This design was run with a modified .lib file in place of the original IHP SG13G2 PDK's. Gate delays, capacitances and power were changed (see the excerpt below), so these are not the results of the original IHP SG13G2. The PDK's .lef, .gds and wire RC files are unchanged.

==> src/rtl/ahb_arb_pkg.sv <==
`default_nettype none
// ============================================================================
// Module   : ahb_arb_pkg
// Purpose  : Shared AHB-Lite transfer codes and arbiter FSM state encoding.
// Revision : 1.0
// ============================================================================
package ahb_arb_pkg;

   localparam logic [1:0] HTRANS_IDLE   = 2'b00;
   localparam logic [1:0] HTRANS_NONSEQ = 2'b10;

   typedef enum logic [1:0] {
      ST_IDLE = 2'd0,
      ST_ADDR = 2'd1,
      ST_DATA = 2'd2
   } arb_state_e;

endpackage
`default_nettype wire

==> src/rtl/rr_arb2.sv <==
`default_nettype none
// ============================================================================
// Module   : rr_arb2
// Purpose  : Two-way round-robin grant; on a tie the requester not served last wins.
// Revision : 1.0
// ============================================================================
module rr_arb2 (
   input  logic [1:0] valid,
   input  logic       last_grant,
   output logic [1:0] grant
);

   always_comb begin
      grant = 2'b00;
      case (valid)
         2'b01:   grant = 2'b01;
         2'b10:   grant = 2'b10;
         2'b11:   grant = last_grant ? 2'b01 : 2'b10;
         default: grant = 2'b00;
      endcase
   end

endmodule
`default_nettype wire

==> src/rtl/ahb_rr_master_arb.sv <==
`default_nettype none
// ============================================================================
// Module   : ahb_rr_master_arb
// Purpose  : Two-requester round-robin front end driving single AHB-Lite NONSEQ transfers.
// Revision : 1.0
// ============================================================================
module ahb_rr_master_arb
   import ahb_arb_pkg::*;
#(
   parameter int REGWIDTH   = 32,
   parameter int ADDR_WIDTH = 8,
   parameter int TIMEOUT    = 255
) (
   input  logic                    clk,
   input  logic                    rst_n,
   input  logic [1:0]              req_valid,
   input  logic [1:0]              req_write,
   input  logic [2*ADDR_WIDTH-1:0] req_addr,
   input  logic [2*REGWIDTH-1:0]   req_wdata,
   output logic [1:0]              req_ready,
   output logic [1:0]              rsp_valid,
   output logic [REGWIDTH-1:0]     rsp_rdata,
   output logic                    rsp_err,
   output logic                    m_ahb_hsel,
   output logic                    m_ahb_hwrite,
   output logic [1:0]              m_ahb_htrans,
   output logic [2:0]              m_ahb_hsize,
   output logic [ADDR_WIDTH-1:0]   m_ahb_haddr,
   output logic [REGWIDTH-1:0]     m_ahb_hwdata,
   input  logic                    m_ahb_hready,
   input  logic [REGWIDTH-1:0]     m_ahb_hrdata,
   input  logic                    m_ahb_hresp,
   output logic                    timeout_sticky
);

   localparam int              CW        = $clog2(TIMEOUT + 1);
   localparam logic [2:0]      HSIZE     = 3'($clog2(REGWIDTH / 8));
   localparam logic [CW-1:0]   WAIT_LAST = CW'(TIMEOUT - 1);

   arb_state_e            r_state;
   arb_state_e            w_state_nxt;
   logic                  r_last_grant;
   logic [1:0]            w_grant;
   logic                  w_accept;
   logic                  r_gnt_idx;
   logic                  r_write;
   logic [ADDR_WIDTH-1:0] r_addr;
   logic [REGWIDTH-1:0]   r_wdata;
   logic [CW-1:0]         r_wait_cnt;
   logic                  w_wait_limit;
   logic                  w_done;
   logic                  w_tmo;
   logic [1:0]            r_rsp_valid;
   logic [REGWIDTH-1:0]   r_rsp_rdata;
   logic                  r_rsp_err;
   logic                  r_tmo_sticky;

   rr_arb2 u_rr_arb2 (
      .valid      (req_valid),
      .last_grant (r_last_grant),
      .grant      (w_grant)
   );

   assign req_ready = (rst_n && (r_state == ST_IDLE)) ? w_grant : 2'b00;
   assign w_accept  = |(req_valid & req_ready);

   // The final low-hready cycle is the one that would take the count to TIMEOUT.
   assign w_wait_limit = !m_ahb_hready && (r_wait_cnt == WAIT_LAST);

   always_ff @(posedge clk) begin
      if (!rst_n) begin
         r_state <= ST_IDLE;
      end else begin
         r_state <= w_state_nxt;
      end
   end

   always_comb begin
      w_state_nxt  = r_state;
      w_done       = 1'b0;
      w_tmo        = 1'b0;
      m_ahb_hsel   = 1'b0;
      m_ahb_htrans = HTRANS_IDLE;
      m_ahb_haddr  = '0;
      m_ahb_hwrite = 1'b0;
      m_ahb_hsize  = 3'd0;
      m_ahb_hwdata = '0;
      case (r_state)
         ST_IDLE: begin
            if (w_accept) w_state_nxt = ST_ADDR;
         end
         ST_ADDR: begin
            m_ahb_hsel   = 1'b1;
            m_ahb_htrans = HTRANS_NONSEQ;
            m_ahb_haddr  = r_addr;
            m_ahb_hwrite = r_write;
            m_ahb_hsize  = HSIZE;
            if (m_ahb_hready) begin
               w_state_nxt = ST_DATA;
            end else if (w_wait_limit) begin
               w_state_nxt = ST_IDLE;
               w_tmo       = 1'b1;
            end
         end
         ST_DATA: begin
            m_ahb_hwdata = r_write ? r_wdata : '0;
            if (m_ahb_hready) begin
               w_state_nxt = ST_IDLE;
               w_done      = 1'b1;
            end else if (w_wait_limit) begin
               w_state_nxt = ST_IDLE;
               w_tmo       = 1'b1;
            end
         end
         default: w_state_nxt = ST_IDLE;
      endcase
   end

   always_ff @(posedge clk) begin
      if (!rst_n) begin
         r_last_grant <= 1'b1;
         r_gnt_idx    <= 1'b0;
         r_write      <= 1'b0;
         r_addr       <= '0;
         r_wdata      <= '0;
      end else if (w_accept) begin
         r_last_grant <= w_grant[1];
         r_gnt_idx    <= w_grant[1];
         r_write      <= w_grant[1] ? req_write[1] : req_write[0];
         r_addr       <= w_grant[1] ? req_addr[2*ADDR_WIDTH-1:ADDR_WIDTH] : req_addr[ADDR_WIDTH-1:0];
         r_wdata      <= w_grant[1] ? req_wdata[2*REGWIDTH-1:REGWIDTH] : req_wdata[REGWIDTH-1:0];
      end
   end

   always_ff @(posedge clk) begin
      if (!rst_n) begin
         r_wait_cnt <= '0;
      end else if (w_state_nxt != r_state) begin
         r_wait_cnt <= '0;
      end else if ((r_state != ST_IDLE) && !m_ahb_hready) begin
         r_wait_cnt <= r_wait_cnt + CW'(1);
      end
   end

   // Watchdog completions report an error with zeroed data regardless of hresp.
   always_ff @(posedge clk) begin
      if (!rst_n) begin
         r_rsp_valid  <= 2'b00;
         r_rsp_rdata  <= '0;
         r_rsp_err    <= 1'b0;
         r_tmo_sticky <= 1'b0;
      end else begin
         r_rsp_valid <= 2'b00;
         if (w_done || w_tmo) begin
            r_rsp_valid <= r_gnt_idx ? 2'b10 : 2'b01;
            r_rsp_err   <= w_tmo | m_ahb_hresp;
            r_rsp_rdata <= (w_tmo || r_write) ? '0 : m_ahb_hrdata;
         end
         if (w_tmo) r_tmo_sticky <= 1'b1;
      end
   end

   assign rsp_valid      = r_rsp_valid;
   assign rsp_rdata      = r_rsp_rdata;
   assign rsp_err        = r_rsp_err;
   assign timeout_sticky = r_tmo_sticky;

endmodule
`default_nettype wire

==> config.mk <==
export PLATFORM = ihp-sg13g2
export DESIGN_NAME = ahb_rr_master_arb
export DESIGN_NICKNAME = d
export VERILOG_FILES = /design/src/rtl/ahb_arb_pkg.sv /design/src/rtl/rr_arb2.sv /design/src/rtl/ahb_rr_master_arb.sv
export SDC_FILE = /design/constraint.sdc
export NUM_CORES = 1
export LEC_CHECK = 0
export ABC_AREA = 0
export BUFFER_PORTS_ARGS = -buffer_cell sg13g2_buf_2
export CORE_MARGIN = 22
export CORE_UTILIZATION = 51
export DETAILED_ROUTE_END_ITERATION = 10
export LIB_FILES = /design/modified/sg13g2_stdcell_typ_1p20V_25C.lib
export PLACE_DENSITY = 0.86
export SYNTH_ARGS = -nofsm -noshare
export SYNTH_HDL_FRONTEND = slang
export SYNTH_SLANG_ARGS = --single-unit
==> constraint.sdc <==
create_clock -name clk -period 1.1 [get_ports clk]
set_input_delay 0.22 -clock clk [delete_from_list [all_inputs] [get_ports clk]]
set_output_delay 0.22 -clock clk [all_outputs]
set_load 0.05 [all_outputs]
==> ihp-sg13g2_excerpts/config.mk <==
# Some lines of ihp-sg13g2/config.mk
# The design's config.mk overrides what is set with ?=.
export DONT_USE_CELLS += \
sg13g2_lgcp_1 \
sg13g2_sighold \
sg13g2_slgcp_1 \
sg13g2_dfrbp_2
export MIN_ROUTING_LAYER    ?= Metal2
export MAX_ROUTING_LAYER    ?= Metal5
==> ihp-sg13g2_excerpts/tech.lef <==
# Some lines of ihp-sg13g2/lef/sg13g2_tech.lef
LAYER Metal2
  TYPE ROUTING ;
  DIRECTION VERTICAL ;
  PITCH 0.48 ;
  WIDTH 0.20 ;
END Metal2
LAYER Metal3
  TYPE ROUTING ;
  DIRECTION HORIZONTAL ;
  PITCH 0.42 ;
  WIDTH 0.20 ;
END Metal3
LAYER Metal4
  TYPE ROUTING ;
  DIRECTION VERTICAL ;
  PITCH 0.48 ;
  WIDTH 0.20 ;
END Metal4
LAYER Metal5
  TYPE ROUTING ;
  DIRECTION HORIZONTAL ;
  PITCH 0.42 ;
  WIDTH 0.20 ;
END Metal5
# Some lines of ihp-sg13g2/lef/sg13g2_stdcell.lef
SITE CoreSite
  CLASS CORE ;
  SIZE 0.48 BY 3.78 ;
END CoreSite
==> ihp-sg13g2_excerpts/setRC.tcl <==
# Some lines of ihp-sg13g2/setRC.tcl
# kohm/um and pF/um, for estimates until the routed wires are extracted.
set_layer_rc -layer Metal2 -resistance 2.53519E-03 -capacitance 1.69121E-04
set_layer_rc -layer Metal3 -resistance 1.54329E-03 -capacitance 1.82832E-04
set_layer_rc -layer Metal4 -resistance 6.31424E-04 -capacitance 1.66454E-04
set_layer_rc -layer Metal5 -resistance 6.84051E-04 -capacitance 8.57431E-05
set_wire_rc -signal -resistance 2.07259E-03 -capacitance 1.73072E-04
set_wire_rc -clock -resistance 2.48603E-03 -capacitance 1.44812E-04
==> ihp-sg13g2_excerpts/modified/cells.lib <==
/* modified .lib: these are not the original PDK's values */
/* Excerpt of the modified library that the flow read. It holds, for a selection of cell families,
   the type with the most instances after synthesis of the first run. Some cells of the worst setup
   path after layout of the first run are included. Some of that path's arcs have their delay table,
   with only the index points near the path's slews and loads. Further tables are examples, with
   their first few index points only. Other cells, attributes and tables are omitted. */
/* /design/modified/sg13g2_stdcell_typ_1p20V_25C.lib (modified) */
library (sg13g2_stdcell_typ_1p20V_25C) {
  delay_model : table_lookup;
  capacitive_load_unit (1,pf);
  leakage_power_unit : "1pW";
  time_unit : "1ns";
  voltage_unit : "1V";
  nom_voltage : 1.2;
  power_lut_template (POWER_7x7ds1) {
    variable_1 : input_transition_time;
    variable_2 : total_output_net_capacitance;
  }
  lu_table_template (TIMING_DELAY_7x7ds1) {
    variable_1 : input_net_transition;
    variable_2 : total_output_net_capacitance;
  }
  power_lut_template (passive_POWER_7x1ds1) {
    variable_1 : input_transition_time;
  }
  cell (sg13g2_a21oi_1) {
    area : 9.072;
    cell_leakage_power : 108.753;
    pin (Y) {
      direction : "output";
      function : "!((A1*A2)+B1)";
      max_capacitance : 0.3;
      timing () {
        related_pin : "A1";
        timing_sense : negative_unate;
        timing_type : combinational;
        cell_rise (TIMING_DELAY_7x7ds1) {
          index_1 ("0.0186, 0.0966");
          index_2 ("0.001, 0.0234");
          values ( \
            "0.027677, 0.105435", \
            "0.0428622, 0.124586" \
          );
        }
      }
    }
    pin (A1) {
      direction : "input";
      capacitance : 0.00268239;
      rise_capacitance : 0.00265747;
      fall_capacitance : 0.00270731;
    }
    pin (A2) {
      direction : "input";
      capacitance : 0.00271405;
      rise_capacitance : 0.00275528;
      fall_capacitance : 0.00267281;
    }
    pin (B1) {
      direction : "input";
      capacitance : 0.00256168;
      rise_capacitance : 0.00262443;
      fall_capacitance : 0.00249893;
    }
  }
  cell (sg13g2_and2_2) {
    area : 10.8864;
    pin (X) {
      direction : "output";
      function : "(A*B)";
      max_capacitance : 0.6;
      timing () {
        related_pin : "B";
        timing_sense : positive_unate;
        timing_type : combinational;
        cell_rise (TIMING_DELAY_7x7ds1) {
          index_1 ("0.0186, 0.0966");
          index_2 ("0.001, 0.0468");
          values ( \
            "0.0768797, 0.146154", \
            "0.106788, 0.17669" \
          );
        }
      }
    }
    pin (A) {
      direction : "input";
      capacitance : 0.00231016;
      rise_capacitance : 0.0023138;
      fall_capacitance : 0.00230651;
    }
    pin (B) {
      direction : "input";
      capacitance : 0.00232343;
      rise_capacitance : 0.00237638;
      fall_capacitance : 0.00227048;
    }
  }
  cell (sg13g2_and3_1) {
    area : 12.7008;
    cell_leakage_power : 89.4638;
    pin (X) {
      direction : "output";
      function : "(A*B*C)";
      max_capacitance : 0.3;
      internal_power () {
        related_pin : "C";
        rise_power (POWER_7x7ds1) {
          index_1 ("0.0186, 0.0966, 0.174");
          index_2 ("0.001, 0.0234, 0.039");
          values ( \
            "0.00959623, 0.00993947, 0.00995458", \
            "0.00938859, 0.0097337, 0.00974453", \
            "0.00935213, 0.00960517, 0.00966368" \
          );
        }
      }
    }
    pin (A) {
      direction : "input";
      capacitance : 0.00230751;
      rise_capacitance : 0.00230103;
      fall_capacitance : 0.00231398;
    }
    pin (B) {
      direction : "input";
      capacitance : 0.00228811;
      rise_capacitance : 0.00232644;
      fall_capacitance : 0.00224978;
    }
    pin (C) {
      direction : "input";
      capacitance : 0.00229546;
      rise_capacitance : 0.00234472;
      fall_capacitance : 0.0022462;
    }
  }
  cell (sg13g2_buf_1) {
    area : 7.2576;
    cell_leakage_power : 83.8409;
    pin (X) {
      direction : "output";
      function : "A";
      max_capacitance : 0.3;
      timing () {
        related_pin : "A";
        timing_sense : positive_unate;
        timing_type : combinational;
        cell_rise (TIMING_DELAY_7x7ds1) {
          index_1 ("0.0186, 0.0966");
          index_2 ("0.0234, 0.039, 0.0648");
          values ( \
            "0.0680358, 0.0937457, 0.136183", \
            "0.0880445, 0.113796, 0.156167" \
          );
        }
      }
    }
    pin (A) {
      direction : "input";
      capacitance : 0.00199178;
      rise_capacitance : 0.0020176;
      fall_capacitance : 0.00196596;
    }
  }
  cell (sg13g2_buf_2) {
    area : 9.072;
    pin (X) {
      direction : "output";
      function : "A";
      max_capacitance : 0.6;
      timing () {
        related_pin : "A";
        timing_sense : positive_unate;
        timing_type : combinational;
        cell_rise (TIMING_DELAY_7x7ds1) {
          index_1 ("0.0186, 0.0966, 0.174");
          index_2 ("0.001, 0.0468, 0.078");
          values ( \
            "0.0330803, 0.0744592, 0.100281", \
            "0.05517, 0.0971866, 0.12298", \
            "0.0694625, 0.112353, 0.138186" \
          );
        }
      }
    }
    pin (A) {
      direction : "input";
      capacitance : 0.00230495;
      rise_capacitance : 0.00234344;
      fall_capacitance : 0.00226646;
    }
  }
  cell (sg13g2_dfrbpq_1) {
    area : 48.9888;
    cell_leakage_power : 377.782;
    pin (Q) {
      direction : "output";
      function : "IQ";
      max_capacitance : 0.3;
      timing () {
        related_pin : "CLK";
        timing_sense : non_unate;
        timing_type : rising_edge;
        cell_fall (TIMING_DELAY_7x7ds1) {
          index_1 ("0.0186, 0.0966");
          index_2 ("0.0234, 0.039, 0.0648");
          values ( \
            "0.169386, 0.197422, 0.243696", \
            "0.199951, 0.228098, 0.274348" \
          );
        }
      }
    }
    pin (CLK) {
      direction : "input";
      capacitance : 0.00299125;
      rise_capacitance : 0.0032069;
      fall_capacitance : 0.00273967;
      internal_power () {
        rise_power (passive_POWER_7x1ds1) {
          index_1 ("0.0186, 0.0966, 0.174");
          values ( \
            "0.0181168, 0.0174832, 0.0175265" \
          );
        }
      }
    }
    pin (D) {
      direction : "input";
      capacitance : 0.00153319;
      rise_capacitance : 0.00152229;
      fall_capacitance : 0.0015441;
    }
    pin (RESET_B) {
      direction : "input";
      capacitance : 0.00549359;
      rise_capacitance : 0.00550432;
      fall_capacitance : 0.00548465;
    }
    ff (IQ,IQN) {
      clear : "RESET_B'";
      clocked_on : "CLK";
      next_state : "D";
    }
  }
  cell (sg13g2_inv_1) {
    area : 5.4432;
    cell_leakage_power : 39.062;
    pin (Y) {
      direction : "output";
      function : "!(A)";
      max_capacitance : 0.3;
      timing () {
        related_pin : "A";
        timing_sense : negative_unate;
        timing_type : combinational;
        cell_rise (TIMING_DELAY_7x7ds1) {
          index_1 ("0.0186, 0.0966, 0.174");
          index_2 ("0.001, 0.0234");
          values ( \
            "0.0150122, 0.0619747", \
            "0.0290784, 0.0929867", \
            "0.0361053, 0.117552" \
          );
        }
      }
    }
    pin (A) {
      direction : "input";
      capacitance : 0.00306817;
      rise_capacitance : 0.00312354;
      fall_capacitance : 0.00301281;
    }
  }
  cell (sg13g2_nand2_1) {
    area : 7.2576;
    cell_leakage_power : 51.9972;
    pin (Y) {
      direction : "output";
      function : "!(A*B)";
      max_capacitance : 0.3;
      timing () {
        related_pin : "A";
        timing_sense : negative_unate;
        timing_type : combinational;
        cell_rise (TIMING_DELAY_7x7ds1) {
          index_1 ("0.0186, 0.0966, 0.174");
          index_2 ("0.001, 0.0234");
          values ( \
            "0.0240811, 0.0920719", \
            "0.0463279, 0.137284", \
            "0.0574301, 0.173106" \
          );
        }
      }
    }
    pin (A) {
      direction : "input";
      capacitance : 0.00271277;
      rise_capacitance : 0.00275198;
      fall_capacitance : 0.00267357;
    }
    pin (B) {
      direction : "input";
      capacitance : 0.00279943;
      rise_capacitance : 0.00291027;
      fall_capacitance : 0.00268859;
    }
  }
  cell (sg13g2_nor2b_2) {
    area : 12.7008;
    pin (Y) {
      direction : "output";
      function : "!(A+!B_N)";
      max_capacitance : 0.6;
      timing () {
        related_pin : "A";
        timing_sense : negative_unate;
        timing_type : combinational;
        cell_rise (TIMING_DELAY_7x7ds1) {
          index_1 ("0.0186, 0.0966");
          index_2 ("0.001, 0.0468");
          values ( \
            "0.0261136, 0.14188", \
            "0.0436095, 0.171907" \
          );
        }
      }
    }
    pin (A) {
      direction : "input";
      capacitance : 0.0048209;
      rise_capacitance : 0.00495378;
      fall_capacitance : 0.00468803;
    }
    pin (B_N) {
      direction : "input";
      capacitance : 0.0022784;
      rise_capacitance : 0.00231627;
      fall_capacitance : 0.00224053;
    }
  }
  cell (sg13g2_nor3_1) {
    area : 9.072;
    cell_leakage_power : 56.0996;
    pin (Y) {
      direction : "output";
      function : "!(A+B+C)";
      max_capacitance : 0.3;
      internal_power () {
        related_pin : "C";
        rise_power (POWER_7x7ds1) {
          index_1 ("0.0186, 0.0966, 0.174");
          index_2 ("0.001, 0.0234, 0.039");
          values ( \
            "0.00440665, 0.00489138, 0.00488184", \
            "0.00420639, 0.00457313, 0.0045955", \
            "0.00438109, 0.0044904, 0.00451363" \
          );
        }
      }
    }
    pin (A) {
      direction : "input";
      capacitance : 0.00255933;
      rise_capacitance : 0.00252461;
      fall_capacitance : 0.00259405;
    }
    pin (B) {
      direction : "input";
      capacitance : 0.00256892;
      rise_capacitance : 0.00256075;
      fall_capacitance : 0.0025771;
    }
    pin (C) {
      direction : "input";
      capacitance : 0.00246395;
      rise_capacitance : 0.00252975;
      fall_capacitance : 0.00239814;
    }
  }
  cell (sg13g2_o21ai_1) {
    area : 9.072;
    cell_leakage_power : 119.042;
    pin (Y) {
      direction : "output";
      function : "!((A1+A2)*B1)";
      max_capacitance : 0.3;
      timing () {
        related_pin : "A1";
        timing_sense : negative_unate;
        timing_type : combinational;
        cell_rise (TIMING_DELAY_7x7ds1) {
          index_1 ("0.0186, 0.0966, 0.174");
          index_2 ("0.001, 0.0234, 0.039");
          values ( \
            "0.0421101, 0.140885, 0.20852", \
            "0.0600694, 0.1613, 0.229113", \
            "0.0717469, 0.178772, 0.246833" \
          );
        }
      }
    }
    pin (A1) {
      direction : "input";
      capacitance : 0.00374242;
      rise_capacitance : 0.00384524;
      fall_capacitance : 0.0036396;
    }
    pin (A2) {
      direction : "input";
      capacitance : 0.00370807;
      rise_capacitance : 0.00391557;
      fall_capacitance : 0.00350056;
    }
    pin (B1) {
      direction : "input";
      capacitance : 0.00356269;
      rise_capacitance : 0.00366258;
      fall_capacitance : 0.0034628;
    }
  }
  cell (sg13g2_or2_1) {
    area : 9.072;
    cell_leakage_power : 67.788;
    pin (X) {
      direction : "output";
      function : "(A+B)";
      max_capacitance : 0.3;
      timing () {
        related_pin : "A";
        timing_sense : positive_unate;
        timing_type : combinational;
        cell_rise (TIMING_DELAY_7x7ds1) {
          index_1 ("0.0186, 0.0966");
          index_2 ("0.001, 0.0234, 0.039");
          values ( \
            "0.0411477, 0.0893089, 0.121015", \
            "0.0682772, 0.11682, 0.148565" \
          );
        }
      }
    }
    pin (A) {
      direction : "input";
      capacitance : 0.00254281;
      rise_capacitance : 0.00253308;
      fall_capacitance : 0.00255254;
    }
    pin (B) {
      direction : "input";
      capacitance : 0.00236603;
      rise_capacitance : 0.00241943;
      fall_capacitance : 0.00231263;
    }
  }
  cell (sg13g2_tiehi) {
    area : 7.2576;
    cell_leakage_power : 40.0656;
    pin (L_HI) {
      direction : "output";
      function : "1";
    }
  }
  cell (sg13g2_xor2_1) {
    area : 14.5152;
    cell_leakage_power : 94.2567;
    pin (X) {
      direction : "output";
      function : "(A^B)";
      max_capacitance : 0.3;
      timing () {
        related_pin : "A";
        timing_sense : non_unate;
        timing_type : combinational;
        cell_rise (TIMING_DELAY_7x7ds1) {
          index_1 ("0.0186, 0.0966, 0.174");
          index_2 ("0.001, 0.0234, 0.039");
          values ( \
            "0.0616625, 0.2002, 0.295085", \
            "0.0917066, 0.234955, 0.330148", \
            "0.110093, 0.264212, 0.360201" \
          );
        }
      }
    }
    pin (A) {
      direction : "input";
      capacitance : 0.0063198;
      rise_capacitance : 0.00639502;
      fall_capacitance : 0.00624457;
    }
    pin (B) {
      direction : "input";
      capacitance : 0.00564917;
      rise_capacitance : 0.00573845;
      fall_capacitance : 0.0055599;
    }
  }
}
# results with the modified .lib
* Use of the excerpt's cells after synthesis of the first run
** Instances and area
- nor3_1 :: count 90, total area 816.5 sq um
- dfrbpq_1 :: count 89, total area 4360.0 sq um
- nand2_1 :: count 70, total area 508.0 sq um
- buf_1 :: count 51, total area 370.1 sq um
- a21oi_1 :: count 47, total area 426.4 sq um
- and3_1 :: count 45, total area 571.5 sq um
- inv_1 :: count 45, total area 244.9 sq um
- o21ai_1 :: count 36, total area 326.6 sq um
- buf_2 :: count 6, total area 54.4 sq um
- xor2_1 :: count 4, total area 58.1 sq um
- or2_1 :: count 3, total area 27.2 sq um
- tiehi :: count 1, total area 7.3 sq um
- other types (18) :: count 125, total area 1193.9 sq um
- all cells :: count 612, total area 8965.0 sq um

* Cell delays on the worst setup path of the routed design of the first run
Extracted parasitics: loads include the wires, and delays are computed at the effective capacitance, not at the whole load.
** Start of the path
- Path type :: reg2out
- Launch clock arrival :: 0.1718 ns
** Arcs
- dfrbpq_1 :: arc CLK to Q, edge in and out rise to fall, wire delay to the input 0.0000 ns, input slew 0.0178 ns, load 0.0302 pF, cell delay 0.1812 ns
- nor2b_2 :: arc A to Y, edge in and out fall to rise, wire delay to the input 0.0001 ns, input slew 0.0795 ns, load 0.0073 pF, cell delay 0.0571 ns
- and2_2 :: arc B to X, edge in and out rise to rise, wire delay to the input 0.0000 ns, input slew 0.0487 ns, load 0.0177 pF, cell delay 0.1137 ns
- buf_1 :: arc A to X, edge in and out rise to rise, wire delay to the input 0.0002 ns, input slew 0.0476 ns, load 0.0353 pF, cell delay 0.0946 ns
- and2_1 :: arc B to X, edge in and out rise to rise, wire delay to the input 0.0008 ns, input slew 0.0882 ns, load 0.0067 pF, cell delay 0.1034 ns
- buf_2 :: arc A to X, edge in and out rise to rise, wire delay to the input 0.0001 ns, input slew 0.0362 ns, load 0.0530 pF, cell delay 0.0842 ns
** End of the path
- Arrival time :: 0.8082 ns
- Required time :: 0.8800 ns
- Path slack :: 0.0718 ns

# results with the modified .lib
==> results.yml, run 1 <==
status:
  status: "complete, but fails checks"
  failed_checks: "max-fanout violations"
floorplan:
  die_area_mm2: 0.0312
  rows: 34
  io_pins: 205
  die_x_um: 177
  n_tap_cell: 0
  die_y_um: 177
  initial_core_util_pct: 52.7
  coreArea_mm2: 0.0170
logic_synthesis:
  synthFlopType: "dfrbpq_1"
  synth_area_mm2: 0.00896
  synth_top_area_share_pct: 48.6
  yosysMostFrequentCell: "nor3_1"
  synth_cells: 612
  yosysSeqAreaShare_pct: 48.6
  synth_common_cells: "90 x nor3_1, 89 x dfrbpq_1, 70 x nand2_1, 51 x buf_1, 47 x a21oi_1"
  synth_area_leaders: "dfrbpq_1 49%, nor3_1 9.1%, and3_1 6.4%, nand2_1 5.7%, a21oi_1 4.8%"
  synth_warnings: 1
  synth_cell_types: 30
  ys_ff_latch: 89
  avgSynthCellArea_um2: 14.6
  synth_top_area_cell: "dfrbpq_1"
clock_network:
  clkSlewWorstSetupHoldPaths_ns: 0.02
  cts_tree: "built"
  cts_inserted_buffers: 17
  clk_path_buf_depth: 2
  root_buffer: "buf_4"
  cts.hold.buffers_added: 0
  insertion_delay_ns: 0.18
  htree_num_levels: 4
  clock_sinks: 89
critical_path:
  r2r-start: "r_wait_cnt[2]$_SDFFE_PP0P_"
  r2r_slack_ns: 0.09
  worstPathRequired_ns: 0.88
  arrival_ns: 0.81
  end_kind: "output port"
  reg2reg_to: "rsp_rdata[30]$_SDFFE_PN0P_"
  critPathLaunch: "r_state[0]$_SDFF_PN0_"
  criticalPathCategory: "reg2out"
  critPathMaxFanout: 8
  crit_end: "m_ahb_hwdata[25]"
  r2r_cells: 5
  setup.worst_path.start_class: "flop"
placed_design:
  io_buffer_count: 201
  gp_congestion: 0.614
  hpwl_um: 19100
sta:
  period_needed_ns: 1.03
  slew_violations: 0
  fmax_mhz: 973
  setup_viol: 0
  fin_skew_ns: 0.00507
  worst_slew_pin_slew_ns: 0.238
  max-slew-margin-rel_pct: 90.5
  drv_fanout: 1
  period_share_pct: 93.5
  holdWs_ns: 0.160
  hold_viol: 0
global_routing:
  antenna_found_initial: 0
  use_metal3_pct: 16.0
  overflow: 0
  grtUsagemetal2_pct: 23.5
  grt_pass1_wl_um: 34500
  metal4_usage_pct: 0.131
  grt_max_degree: 17
  grt_pass1_vias: 5247
  grt-busiest-layer: "Metal2"
  grt_usage_pct: 9.67
routing:
  remaining_drc_errors: 0
  vias_per_cell: 5.30
  ant_nets: 0
  first_pass_iters: 4
  wire_per_inst_um: 23.9
  drt_iter0_drc: 211
  wirelength_um: 22700
  via_count: 5045
worst_hold_path:
  hold_class: "in2reg"
power:
  leakagePower_nw: 268
  vdd_drop_max_mv: 13.8
  cellPowerDensity_mw_per_mm2: 879
  p_total_mw: 10.6
layout:
  area.growth.synth_to_final_pct: 34.2
  finish.net_count: 1066
  drive_gt1_share_pct: 25.4
  antenna_cells: 0
  nFillCells: 852
job:
  drv_cap: 0
==> worst max-delay path: stages (launching register included) <==
cell and delay (ns):
dfrbpq_1 0.18, nor2b_2 0.06, and2_2 0.11, buf_1 0.09, and2_1 0.10, buf_2 0.08
==> where the power goes <==
group          internal (mW)  switching, mW
clock network           1.28          0.824
logic                  0.410          0.468
registers               7.54         0.0561
total                   9.23           1.35
==> layout make-up <==
class                           count  area [um2]  share of cell area [%]
Sequential cell                    89        4360                    36.3
Tie cell                           92         668                    5.55
Clock inverter                      7        38.1                   0.317
Clock buffer                       17         392                    3.26
Inverter                           45         247                    2.05
Multi-Input combinational cell    415        3840                    31.9
Timing Repair Buffer              286        2490                    20.7
==> logic make-up (layout without fill, tap and decap cells) <==
family	after synthesis	in the layout	share of synthesized area, %
buffers and inverters	106	355	8.52
flip-flops	89	89	48.6
AO/OA/AOI/OAI	87	87	9.03
XOR/XNOR	7	7	1.13
AND/OR/NAND/NOR	321	321	32.5
other	2	92	0.162
==> stage by stage <==
| stage | setup TNS, ns | area [um2] | utilization (%) | cells | worst slack [ns] |
|---|---|---|---|---|---|
| 6_report | 0 | 12000 | 70.7 | 951 | 0.0718 |
| 5_1_grt | -0.198 | 12000 | 70.7 | 951 | -0.0221 |
| 4_1_cts | 0 | 12000 | 70.2 | 945 | 0.00728 |
| 3_5_place_dp | 0 | 11500 | 67.7 | 920 | 0.110 |
| 3_3_place_gp | 0 | 11500 | 67.7 | 920 | 0.164 |
| 2_1_floorplan | 0 | 9620 | - | 702 | 0.144 |
==> worst min-delay path by stage <==
stage | start | endpoint | slack [ns] | depth (start not counted)
5_1_grt | m_ahb_hrdata[23] | rsp_rdata[23]$_SDFFE_PN0P_ | 0.14 | 3
2_1_floorplan | r_gnt_idx$_SDFFE_PN0P_ | rsp_valid[1]$_SDFF_PN0_ | 0.21 | 1
3_5_place_dp | timeout_sticky$_SDFFE_PN0P_ | timeout_sticky$_SDFFE_PN0P_ | 0.21 | 2
6_report | m_ahb_hrdata[23] | rsp_rdata[23]$_SDFFE_PN0P_ | 0.16 | 3
4_1_cts | m_ahb_hrdata[8] | rsp_rdata[8]$_SDFFE_PN0P_ | 0.15 | 3
3_3_place_gp | timeout_sticky$_SDFFE_PN0P_ | timeout_sticky$_SDFFE_PN0P_ | 0.21 | 2
==> state kept, by name (all words and copies together) (netlist names) <==
register / cells
timeout_sticky: 1
r_wait_cnt: 8
r_last_grant: 1
rsp_err: 1
rsp_rdata: 32
r_addr: 8
rsp_valid: 2
r_state: 2
r_write: 1
r_gnt_idx: 1
r_wdata: 32
==> layout by cell type (no fill, tap or decap), types with 3 or more instances in the layout <==
cell and count:
a21oi_1 47, and2_1 42, and3_1 45, and4_1 3
buf_1 70, buf_2 212, buf_4 5, buf_8 16
dfrbpq_1 88, inv_1 51, nand2_1 70, nand2b_1 4
nand3_1 6, nand4_1 4, nor2_1 44, nor3_1 90
o21ai_1 36, or2_1 3, tiehi 89, tielo 3
xnor2_1 3, xor2_1 4
==> what timing repair did <==
action | in CTS | in global routing
resized for setup | 2 | 7
setup buffers | 1 | 6
pin swaps | 0 | 0
setup endpoints to repair | 26 | 34
==> per-layer routing <==
metal	up-vias	wire (um)
Metal5	-	0
Metal4	0	478
Metal3	108	10500
Metal2	2271	11700
Metal1	2666	-
Note: power is estimated with default switching activity, not from simulation.
==> run 2, diff against run 1 <==
--- a/config.mk
+++ b/config.mk
@@ -7,11 +7,13 @@
 export LEC_CHECK = 0
 export ABC_AREA = 0
 export BUFFER_PORTS_ARGS = -buffer_cell sg13g2_buf_2
+export CELL_PAD_IN_SITES_DETAIL_PLACEMENT = 1
+export CELL_PAD_IN_SITES_GLOBAL_PLACEMENT = 1
 export CORE_MARGIN = 22
-export CORE_UTILIZATION = 51
+export CORE_UTILIZATION = 38
 export DETAILED_ROUTE_END_ITERATION = 10
 export LIB_FILES = /design/modified/sg13g2_stdcell_typ_1p20V_25C.lib
-export PLACE_DENSITY = 0.86
+export PLACE_DENSITY = 0.89
 export SYNTH_ARGS = -nofsm -noshare
 export SYNTH_HDL_FRONTEND = slang
 export SYNTH_SLANG_ARGS = --single-unit
# results with the modified .lib
==> run 2 against run 1 <==
Against the previous run:
- critical path type unchanged
- flip-flop and latch count did not move
- hold slack better by 0.022 ns
- register-to-register slack gained 0.08 ns
- the run still ends with max-fanout violations unresolved
==> results.yml, run 2 (same netlist as run 1, synthesis figures left out) <==
routing:
  via_count: 4879
  first_pass_iters: 6
  wl_metal3_um: 11400
  remaining_drc_errors: 0
  wirelength_um: 25200
  drt_iter0_drc: 147
  wire_per_inst_um: 26.6
  dr_wl_metal4_um: 173
  ant_nets: 0
  vias_per_cell: 5.14
  metal2_length_um: 13600
job:
  drv_cap: 0
placed_design:
  hpwl_um: 20700
  place_inst: 925
  dpl_worst_slack_ns: 0.130
  dpl-instance-area_mm2: 0.0116
  gp_congestion: 0.600
  io_buffer_count: 201
floorplan:
  initial_core_util_pct: 38.7
  die_y_um: 198
  die_area_mm2: 0.0390
  coreArea_mm2: 0.0232
  rows: 40
  io_pins: 205
  n_tap_cell: 0
  die_x_um: 198
layout:
  nFillCells: 1680
  fin_cells: 949
  final_common_cell: "buf_2"
  finish.net_count: 1064
  design_area_mm2: 0.0124
  drive_gt1_share_pct: 25.3
  area.growth.synth_to_final_pct: 38.4
  fin_util_pct: 53.6
  antenna_cells: 0
  final_cell_mix: "210 x buf_2, 90 x nor3_1, 89 x tiehi"
sta:
  period_needed_ns: 1.03
  fin_ws_ns: 0.0657
  period_share_pct: 94.0
  slew_violations: 0
  worst_slew_pin_slew_ns: 0.208
  holdWs_ns: 0.182
  max-slew-margin-rel_pct: 91.7
  hold_viol: 0
  fmax_mhz: 967
  drv_fanout: 1
  setup_viol: 0
  tns_ns: 0
  fin_skew_ns: 0.00508
clock_network:
  cts_setup_buffers: 0
  htree_num_levels: 4
  cts_inserted_buffers: 17
  root_buffer: "buf_8"
  clkSlewWorstSetupHoldPaths_ns: 0.01
  insertion_delay_ns: 0.15
  clock_sinks: 89
  clk_path_buf_depth: 2
  cts_tree: "built"
critical_path:
  r2r-start: "r_state[0]$_SDFF_PN0_"
  end_kind: "output port"
  cp_slowest_stage_delay_ns: 0.17
  crit_chain: "nor2b_2 > and2_1 > buf_2 > buf_1 > and2_1 > buf_2"
  arrival_ns: 0.81
  worstPathRequired_ns: 0.88
  path_delay_family: "simple AND/OR/NAND/NOR gates"
  cp.depth: 6
  criticalPathCategory: "reg2out"
  setup.worst_path.start_class: "flop"
  crit_buf_inv: 3
  cp_slowest_cell: "dfrbpq_2"
  critPathMaxFanout: 7
  r2r_cells: 7
  critPathLaunch: "r_state[1]$_SDFF_PN0_"
worst_hold_path:
  hold_class: "in2reg"
  hold_depth: 3
  worstHoldStart: "m_ahb_hrdata[18]"
global_routing:
  grt_max_degree: 17
  overflow: 0
  grt_pass1_wl_um: 38000
  grt_usage_pct: 8.64
  antenna_found_initial: 0
  grt_pass1_vias: 5289
power:
  leakagePower_nw: 451
  p_total_mw: 12.0
  vdd_drop_max_mv: 6.64
  cellPowerDensity_mw_per_mm2: 968
status:
  failed_checks: "max-fanout violations"
  status: "complete, but fails checks"
run 2: changes by cell type in the layout (fill, tap and decap cells not counted):
cell,previous run,this run
and2_1,42,43
inv_1,51,52
nor2_2,1,0
nand2b_1,4,3
nor2_1,44,45
and2_2,1,0
inv_2,1,0
buf_16,0,16
buf_4,5,3
buf_8,16,4
nand2b_2,0,1
buf_2,212,210
buf_1,70,68
run 2: layer usage:
layer	global-route usage, %	share of wire [%]
Metal4	0	0.69
Metal2	21.7	54
Metal3	13.7	45
Metal5	0	0
run 2: final timing paths:
kind	end	slack, ns
max	m_ahb_hwdata[16]	0.07
min	rsp_rdata[18]$_SDFFE_PN0P_	0.18
max reg2reg	r_wdata[13]$_SDFFE_PN0P_	0.17
min reg2reg	timeout_sticky$_SDFFE_PN0P_	0.22
run 2: final cells by class:
class / instances / area, um2 / area share (%)
tie: 92 / 668 / 5.38
sequential: 89 / 4360 / 35.1
timing repair buffer: 284 / 2510 / 20.2
multi-input combinational: 415 / 3840 / 30.9
clock inverter: 7 / 38.1 / 0.307
clock buffer: 17 / 749 / 6.04
inverter: 45 / 245 / 1.97
run 2: report_power, final:
group	internal [mW]	switching (mW)	total, mW
Combinational	0.409	0.477	0.886
Clock	2.52	1.00	3.52
Sequential	7.54	0.0593	7.60
run 2: timing repair:
| action | CTS | global route |
|---|---|---|
| resized for setup | 2 | 8 |
| hold buffers | 0 | 0 |
| setup endpoints to repair | 12 | 31 |
run 2: worst register-to-register path, delay by kind of cell, from the launching register on:
| family | cells | stage delay (ns) |
|---|---|---|
| simple gates | 4 | 0.40 |
| flops | 1 | 0.19 |
| buf+inv | 3 | 0.25 |
==> run 3, diff against run 2 <==
--- a/config.mk
+++ b/config.mk
@@ -10,10 +10,10 @@
 export CELL_PAD_IN_SITES_DETAIL_PLACEMENT = 1
 export CELL_PAD_IN_SITES_GLOBAL_PLACEMENT = 1
 export CORE_MARGIN = 22
-export CORE_UTILIZATION = 38
+export CORE_UTILIZATION = 35
 export DETAILED_ROUTE_END_ITERATION = 10
 export LIB_FILES = /design/modified/sg13g2_stdcell_typ_1p20V_25C.lib
-export PLACE_DENSITY = 0.89
+export PLACE_DENSITY = 0.87
 export SYNTH_ARGS = -nofsm -noshare
 export SYNTH_HDL_FRONTEND = slang
 export SYNTH_SLANG_ARGS = --single-unit
==> constraint.sdc (replaced) <==
create_clock -name clk -period 0.87 [get_ports clk]
set_input_delay 0.174 -clock clk [delete_from_list [all_inputs] [get_ports clk]]
set_output_delay 0.174 -clock clk [all_outputs]
set_load 0.05 [all_outputs]
# results with the modified .lib
==> run 3 against run 2 <==
Against the previous run:
- the run ends with max-fanout violations, negative setup slack unresolved
- final cell count grew 4.6%
- register-to-register slack lost 0.15 ns
- combinational power up 50%
- hold slack worse by 0.045 ns
- clock skew shrank 0.0013 ns
- non-clock buffer count grew 44
- clock power up 27%
==> results.yml, run 3 (same netlist as run 1, synthesis figures left out) <==
power:
  vdd_drop_max_mv: 13.0
  cellPowerDensity_mw_per_mm2: 1120
  leakagePower_nw: 513
  p_total_mw: 15.4
clock_network:
  clkSlewWorstSetupHoldPaths_ns: 0.01
  cts_tree: "built"
  clk_path_buf_depth: 2
  htree_num_levels: 4
  clock_sinks: 89
  insertion_delay_ns: 0.15
  cts.hold.buffers_added: 0
  root_buffer: "buf_8"
  cts_inserted_buffers: 17
layout:
  fin_cells: 993
  finish.net_count: 1108
  design_area_mm2: 0.0137
  area.growth.synth_to_final_pct: 53.2
  nFillCells: 1793
  final_cell_mix: "178 x buf_2, 89 x tiehi, 87 x dfrbpq_1"
  antenna_cells: 0
  final_common_cell: "buf_2"
  drive_gt1_share_pct: 30.7
critical_path:
  arrival_ns: 0.78
  criticalPathCategory: "reg2out"
  setup.worst_path.start_class: "flop"
  r2r_slack_ns: 0.02
  critPathMaxFanout: 8
  worstPathRequired_ns: 0.70
  end_kind: "output port"
sta:
  fmax_mhz: 1050
  rsz0062_at_grt: "true"
  slew_violations: 0
  hold_viol: 0
  period_share_pct: 110
  max-slew-margin-rel_pct: 93.7
  worst_slew_pin_slew_ns: 0.158
  fin_ws_ns: -0.0828
  fin_skew_ns: 0.00381
  setup_viol: 45
  drv_fanout: 1
  period_needed_ns: 0.953
floorplan:
  die_y_um: 204
  n_tap_cell: 0
  initial_core_util_pct: 35.3
  coreArea_mm2: 0.0254
  io_pins: 205
  die_area_mm2: 0.0416
  rows: 42
  die_x_um: 204
status:
  status: "complete, but fails checks"
  failed_checks: "max-fanout violations, negative setup slack"
routing:
  drt_iter0_drc: 256
  wirelength_um: 27400
  vias_per_cell: 5.22
  wl_metal3_um: 12200
  wire_per_inst_um: 27.6
  ant_nets: 0
  metal2_length_um: 14700
  via_count: 5188
  remaining_drc_errors: 0
  dr_wl_metal4_um: 538
  first_pass_iters: 4
global_routing:
  grt_max_degree: 17
  grt_pass1_vias: 5541
  metal4_usage_pct: 0.224
  grtUsagemetal2_pct: 21.3
  use_metal3_pct: 13.6
  overflow: 0
  grt-busiest-layer: "Metal2"
  grt_usage_pct: 8.56
  antenna_found_initial: 0
  grt_pass1_wl_um: 40100
worst_hold_path:
  hold_class: "in2reg"
job:
  drv_cap: 0
placed_design:
  io_buffer_count: 201
  hpwl_um: 20800
  place_inst: 942
  gp_congestion: 0.603
  dpl-instance-area_mm2: 0.0118
-- run 3: changes by cell type in the layout (fill, tap and decap cells not counted), sizes merged --
cell  previous run  this run
buf            301       345
-- run 3: layout make-up --
cell class	instances	area (um2)	share of cell area [%]
Inverter	45	247	1.80
Timing Repair Buffer	328	3710	27.0
Sequential cell	89	4360	31.8
Clock buffer	17	749	5.46
Multi-Input combinational cell	415	3960	28.8
Clock inverter	7	38.1	0.277
Tie cell	92	668	4.86
-- run 3: worst paths after layout --
kind / endpoint / start / cells past startpoint
worst max register to register: r_wdata[1]$_SDFFE_PN0P_ / r_state[1]$_SDFF_PN0_ / 9
worst min-delay path: rsp_rdata[30]$_SDFFE_PN0P_ / m_ahb_hrdata[30] / 3
worst max-delay path: m_ahb_hwdata[16] / r_state[1]$_SDFF_PN0_ / 6
worst min register to register: rsp_valid[1]$_SDFF_PN0_ / r_gnt_idx$_SDFFE_PN0P_ / 1
-- run 3: timing repair --
item | in CTS | in global routing
pin swaps | 14 | 9
setup endpoints to repair | 83 | 122
cloned | 0 | 0
hold endpoints to repair | 0 | 0
gates resized for setup | 107 | 40
setup buffers | 22 | 14
-- run 3: where the power goes --
| part | total, mW | switching, mW | internal, mW |
|---|---|---|---|
| sequential | 9.61 | 0.0711 | 9.54 |
| clock | 4.47 | 1.28 | 3.19 |
| combinational | 1.33 | 0.663 | 0.664 |
-- run 3: critical path, stage by stage, from the launching register on --
cell	delay, ns
dfrbpq_2	0.15
nor2b_2	0.10
and2_2	0.13
buf_8	0.06
buf_1	0.04
and2_2	0.10
buf_8	0.05
-- run 3: per-layer routing --
layer | vias up | share of wire, %
Metal4 | 2 | 2.0
Metal2 | 2360 | 54
Metal5 | - | 0.040
Metal1 | 2756 | -
Metal3 | 70 | 44
-- run 3: through the flow --
step	util, %	worst slack (ns)	setup TNS (ns)	hold WS (ns)
after global placement	46.5	0.0145	0	0.205
final	54.1	-0.0828	-2.59	0.137
after floorplan	-	-0.0221	-0.663	0.212
after CTS	53.2	-0.0505	-1.51	0.125
after global routing	54.1	-0.121	-5.44	0.121
after detailed placement	46.5	-0.0448	-0.272	0.216
